**config.mk**
```make
export PLATFORM = ihp-sg13g2
export DESIGN_NAME = iter_shift_unit
export DESIGN_NICKNAME = d
export VERILOG_FILES = /design/src/rtl/iter_shift_unit.sv
export SDC_FILE = /design/constraint.sdc
export NUM_CORES = 1
export LEC_CHECK = 0
export CAP_MARGIN = 20
export CORE_UTILIZATION = 55
export DETAILED_ROUTE_END_ITERATION = 10
export DONT_BUFFER_PORTS = 1
export PLACE_DENSITY = 0.73
export SYNTH_ARGS = -nofsm -noshare
export SYNTH_HDL_FRONTEND = slang
export SYNTH_SLANG_ARGS = --single-unit
```
**constraint.sdc**
```tcl
create_clock -name clock -period 1.2 [get_ports clock]
set_input_delay 0.12 -clock clock [delete_from_list [all_inputs] [get_ports clock]]
set_output_delay 0.12 -clock clock [all_outputs]
set_load 0.01 [all_outputs]
```
**src/rtl/iter_shift_unit.sv**
```systemverilog
// Iterative shift/rotate unit: SHL/SHR/SHRA/ROL/ROR performed at most
// STEP bit positions per clock, with a start/busy/done handshake toward
// the datapath sequencer. busy/done/result are registered one edge after
// the internal state, so done appears in the cycle after edge E0+n+1.
module iter_shift_unit #(
  parameter int WIDTH = 32,
  parameter int AMT_W = 5,
  parameter int STEP  = 1
) (
  input  logic             clock,
  input  logic             clear,
  input  logic             start,
  input  logic [2:0]       op,
  input  logic [WIDTH-1:0] data_in,
  input  logic [AMT_W-1:0] amt_in,
  output logic             busy,
  output logic             done,
  output logic             bad_op,
  output logic             zero,
  output logic [WIDTH-1:0] result
);

  typedef enum logic [1:0] {S_IDLE, S_SHIFT, S_DONE} state_t;

  // Step sizes held one bit wider than the amount so STEP == WIDTH fits.
  localparam logic [AMT_W:0] STEP_K  = (AMT_W+1)'(STEP);
  localparam logic [AMT_W:0] WIDTH_K = (AMT_W+1)'(WIDTH);

  state_t           state_q, state_d;
  logic [WIDTH-1:0] work_q, work_d;
  logic [AMT_W-1:0] rem_q, rem_d;
  logic [2:0]       op_q, op_d;
  logic [AMT_W:0]   k;
  logic             busy_q, done_q, bad_op_q, zero_q;
  logic [WIDTH-1:0] result_q;

  // One shift/rotate step of k positions (1 <= k < WIDTH during SHIFT).
  function automatic logic [WIDTH-1:0] shift_step(
    input logic [WIDTH-1:0] w,
    input logic [2:0]       o,
    input logic [AMT_W:0]   kk
  );
    logic signed [WIDTH-1:0] ws;
    logic [AMT_W:0]          kr;
    ws = signed'(w);
    kr = WIDTH_K - kk;
    case (o)
      3'd0:    shift_step = w << kk;
      3'd1:    shift_step = w >> kk;
      3'd2:    shift_step = unsigned'(ws >>> kk);
      3'd3:    shift_step = (w << kk) | (w >> kr);
      3'd4:    shift_step = (w >> kk) | (w << kr);
      default: shift_step = w;
    endcase
  endfunction

  function automatic logic is_illegal(input logic [2:0] o);
    is_illegal = (o > 3'd4);
  endfunction

  // Step size: the smaller of STEP and the remaining amount.
  always_comb begin
    k = {1'b0, rem_q};
    if ({1'b0, rem_q} > STEP_K) k = STEP_K;
  end

  // Next-state and working-register update.
  always_comb begin
    state_d = state_q;
    work_d  = work_q;
    rem_d   = rem_q;
    op_d    = op_q;
    case (state_q)
      S_IDLE: begin
        if (start) begin
          work_d  = data_in;
          rem_d   = amt_in;
          op_d    = op;
          state_d = (amt_in == '0 || is_illegal(op)) ? S_DONE : S_SHIFT;
        end
      end
      S_SHIFT: begin
        work_d = shift_step(work_q, op_q, k);
        rem_d  = rem_q - k[AMT_W-1:0];
        if ({1'b0, rem_q} == k) state_d = S_DONE;
      end
      S_DONE:  state_d = S_IDLE;
      default: state_d = S_IDLE;
    endcase
  end

  // State, working registers and registered handshake/result outputs.
  always_ff @(posedge clock) begin
    if (clear) begin
      state_q  <= S_IDLE;
      work_q   <= '0;
      rem_q    <= '0;
      op_q     <= '0;
      busy_q   <= 1'b0;
      done_q   <= 1'b0;
      bad_op_q <= 1'b0;
      zero_q   <= 1'b0;
      result_q <= '0;
    end else begin
      state_q  <= state_d;
      work_q   <= work_d;
      rem_q    <= rem_d;
      op_q     <= op_d;
      busy_q   <= (state_q != S_IDLE);
      done_q   <= (state_q == S_DONE);
      bad_op_q <= (state_q == S_DONE) && is_illegal(op_q);
      if (state_q == S_DONE) begin
        result_q <= work_q;
        zero_q   <= (work_q == '0);
      end
    end
  end

  assign busy   = busy_q;
  assign done   = done_q;
  assign bad_op = bad_op_q;
  assign zero   = zero_q;
  assign result = result_q;

endmodule
```
* Word level (Yosys, flattened, before mapping) *
Index checks and enable logic that the tools add are counted.
W data, S select, Z words.

operators by class
  magnitude comparators = 3
  multiplexer cells = 10
  reduce and logical (&&, ||, !) cells = 12
  shift operators = 5
  add/subtract/negate cells = 2
  bitwise logic cells = 2
  equal/unequal tests = 10

operators by type and width
  cell                   number
  $pmux W32 S5           1
  $or A32 B32 Y32        2
  $pmux W32 S2           1
  $shl A32 B6 Y32        2
  $shr A32 B6 Y32        2
  $logic_not A32 Y1      1
  $mux W32               1
  $sshr A32 B6 Y32       1
  $mux W5                2
  $pmux W5 S2            1
  $eq A3 B2 Y1 const B   2
  $eq A5 B6 Y1           1
  $gt A3 B3 Y1 const B   2
  $mux W2                3
  $ne A6 B1 Y1 const B   1
  $reduce_and A2 Y1      3
  $sub A6 B6 Y6 const A  1
  $gt A5 B1 Y1 const B   1
  $logic_not A5 Y1       1
  $sub A5 B5 Y5          1
  $ne A2 B2 Y1 const B   2
  $pmux W2 S2            1
  $reduce_bool A2 Y1     2
  $eq A3 B1 Y1 const B   1
  8 further kinds        8

word-level totals
  input port bits = 43
  register bits = 78

* Depth between registers and ports, before layout *
  depth after elaboration = 7
  depth in mapped cells = 8

* Least setup slack after synthesis *
OpenSTA, ideal clock, no wires.

  kind = register to register
  from = register op_q[0]
  to = register work_q[30]
  clock period less this slack = 1.037 ns
  setup time = 0.126 ns
  slack = 0.163 ns
  stages on the path, launching flop included = 9
  arrival = 0.912 ns
  cell sequence = dfrbpq_1 buf_4 or2_1 and2_1 a221oi_1 buf_2 buf_8 nor2_1 nor3_2

between the ends
  longest elaborated chain between the ends = 3
  elaborated cells between the ends (all ways) = 9

RTL lines
  item                                                      line  source
  from (decl)                                               32    logic [2:0] op_q, op_d;
  from (signal assigned)                                    108   op_q <= op_d;
  $eq A3 B3 Y1, or another cell as far along                47    case (o)
  $pmux W32 S5 / $ne A6 B1 Y1 (equally long branches)       -
  $pmux W32 S2 / $reduce_and A3 Y1 (equally long branches)  -
  to (signal assigned)                                      106   work_q <= work_d;
  to (decl)                                                 30    logic [WIDTH-1:0] work_q, work_d;

Parallel ways exist; a longest one is shown, timed or not.
A chain may end at the register's enable or synchronous reset.

* Final worst setup path *
  from = register op_q[1]
  to = register work_q[13]

The elaborated chain is that of the path after synthesis.

==> results.sh <==
export IMPL_cts_max_path_buffers=2
export IMPL_finalHoldViolations=0
export IMPL_whs_ps=14.36
export IMPL_r2r_end="work_q[13]"
export IMPL_port_buffers=0
export IMPL_layout_commonest_cell="tiehi"
export IMPL_start_kind="register"
export IMPL_crit_family="buffers and inverters"
export IMPL_nets=682
export IMPL_critPathArrivalTime_ps=1370
export IMPL_drt_metal2_wl_um=8449
export IMPL_setup_worst_path_class="reg2reg"
export IMPL_cts_htree_levels=4
export IMPL_synth_compound_gate_area_share=0.1231
export IMPL_layout_common_cells="78 x tiehi, 75 x dfrbpq_1, 71 x nand2_1, 48 x o21ai_1, 44 x a21oi_1"
export IMPL_required_ps=1410
export IMPL_slowest_delay_ps=210
export IMPL_dieArea_um2=23940
export IMPL_rrSetupSlack_ps=40
export IMPL_grt_max_degree=46
export IMPL_multi_input_area_um2=3607
export IMPL_power_density_nw_per_um2=683.5
export IMPL_gp_congestion=0.5027
export IMPL_min_period_over_period=0.9649
export IMPL_drive_gt1_frac=0.1721
export IMPL_vias_per_cell=5.689
export IMPL_path_clk_slew_ps=30
export IMPL_path_buf_inv=3
export IMPL_timing_fmax_ghz=0.8636
export IMPL_synth_area_leaders="dfrbpq_1 48%, mux2_1 7.1%, nand2_1 6.7%, nor3_2 6.4%, o21ai_1 5.5%"
export IMPL_yosys_area_top_type="dfrbpq_1"
export IMPL_reg2reg_depth=7
export IMPL_end_kind="register"
export IMPL_yosysSeqAreaShare=0.4847
export IMPL_setup_viol=0
export IMPL_synth_comb_area_leader="simple AND/OR/NAND/NOR gates"
export IMPL_utilization=0.6993
export IMPL_fin_ws_ps=42.10
export IMPL_cts_root_buf="buf_4"
export IMPL_cp_slowest_cell="o21ai_1"
export IMPL_slew_viol_final=0
export IMPL_yosys_area_share_simple=0.2598
export IMPL_rows=31
export IMPL_cts_sinks=78
export IMPL_synth_top_area_frac=0.4847
export IMPL_hp_class="in2reg"
export IMPL_synthXorXnorAreaFrac=0.001841
export IMPL_worstSkewPairLatency_ps=330
export IMPL_seqCellArea_um2=3827
export IMPL_die_h_um=154.7
export IMPL_antenna_cells=0
export IMPL_drv_cap=0
export IMPL_peakVddDrop_mv=10.02
export IMPL_pre_cts_slack_ps=-10.77
export IMPL_grt_pass1_wl_um=24250
export IMPL_routed_wl_metal4_um=530
export IMPL_synth_area_um2=7884
export IMPL_firstDrtPassIters=4
export IMPL_r2r_start="op_q[1]"
export IMPL_fillCellCount=649
export IMPL_violations="max-fanout violations"
export IMPL_ys_ff_latch=78
export IMPL_grt_overflow=0
export IMPL_tns_ps=0
export IMPL_fin_crit_ps=1158
export IMPL_dp_hpwl_um=11270
export IMPL_p_leak_nw=325.6
export IMPL_slew_headroom=0.8938
export IMPL_hold_start="start"
export IMPL_worst_slew_pin_slew_ps=266.2
export IMPL_avgSynthCellArea_um2=16.63
export IMPL_dr_wl_metal3_um=6663
export IMPL_num_io_pins=79
export IMPL_crit_chain="o21ai_1 -> nand4_1 -> buf_2 -> buf_4 -> buf_8 -> nor2_2 -> nor3_2"
export IMPL_taps=0
export IMPL_initial_core_util=0.5652
export IMPL_synth_cell_types=28
export IMPL_cts_made_buffers=17
export IMPL_drc=0
export IMPL_antenna_found_initial=0
export IMPL_synth_cells=474
export IMPL_cts_tree="built"
export IMPL_status="finished, violations left"
export IMPL_synth_area_mux_share=0.07135
export IMPL_drv_fanout=1
export IMPL_dr_first_iter_drc_count=275
export IMPL_final_antenna_net_count=0
export IMPL_die_x_um=154.7
export IMPL_num_vias=3635
export IMPL_wire_per_inst_um=24.48
export IMPL_totalWireLength_um=15640
export IMPL_grtUsageTotal=0.08853
export IMPL_core_um2=13950
export IMPL_whs_endpoint="op_q[2]"
export IMPL_cp_max_fo=8
export IMPL_yosysWarnings=1
export IMPL_hold_path_cell_count=3
export IMPL_fin_skew_ps=8.209
export IMPL_grt_pass1_vias=3685
export IMPL_synthToLayoutAreaGrowth_pct=23.73
-- how the worst max path moves through the flow --
stage | startpoint | end | slack, ps | cells after the start
detailed placement | op_q[0] | work_q[16] | -10 | 7
finish | op_q[1] | work_q[13] | 40 | 7
global placement | op_q[0] | work_q[18] | 40 | 6
floorplan | op_q[0] | work_q[30] | 160 | 8
CTS | op_q[0] | work_q[3] | 4 | 7
global route | op_q[1] | work_q[13] | -30 | 7
-- tightest hold or removal path, delay by kind of cell --
kind	cells	cell delay (ps)
AND/OR/NAND/NOR	2	130
AO/OA/AOI/OAI	1	50
-- registers in the layout, indices dropped and copies added, names as in the netlist --
register,flops
work_q,32
op_q,3
rem_q,5
bad_op,1
done,1
result,32
state_q,2
busy,1
zero,1
-- synthesized netlist by cell type, drive strengths merged --
cell type   n
nand4       4
and2        6
or3         1
a22oi       6
nand2      74
a21o        1
nor4       11
nor2b       1
buf        37
or2         3
dfrbpq     78
a221oi      4
tiehi       1
a21oi      44
mux2       31
inv         9
nor3       35
and3        1
nand2b      6
xor2        1
nor2       72
o21ai      48
-- cells by family (layout without fill, tap and decap cells) --
kind of cell | after synthesis | in the layout
simple gates | 214 | 214
compound gates | 103 | 103
flops | 78 | 78
buf+inv | 46 | 134
mux | 31 | 31
other cells | 1 | 78
xor+xnor | 1 | 1
-- through the flow --
stage          instances  total power [mW]  area [um2]
3_3_place_gp         563             4.846        8559
2_1_floorplan        551             4.673        8442
4_1_cts              627             6.679        9644
3_5_place_dp         563             4.874        8559
5_1_grt              639             6.941        9754
6_report             639             6.667        9754
-- power breakdown --
part	internal [mW]	switching, mW	total, mW
Combinational	0.537	0.531	1.07
Clock	1.01	0.672	1.68
Sequential	3.77	0.147	3.92
-- timing repair --
action | CTS | global route
hold buffers | 39 | 0
endpoints found under the setup margin | 16 | 36
hold endpoints to repair | 77 | 0
resized for setup | 0 | 10
setup buffers | 6 | 6
pin swaps | 1 | 6
-- final cells by class --
class,instances,area share
clock buffers,17,0.04018
clock inverters,2,0.001116
inverters,9,0.005208
multi-input cells,349,0.3698
flip-flops and latches,78,0.3923
tie cells,78,0.05804
repair buffers,106,0.1334
-- per-layer routing --
metal | vias to the layer above | share of wire | global-route usage
Metal5 | - | 0 | 0
Metal4 | 0 | 0.034 | 0.004204
Metal3 | 92 | 0.43 | 0.1348
Metal2 | 1608 | 0.54 | 0.2263
Metal1 | 1935 | - | -
(Power assumes the default switching activity.)
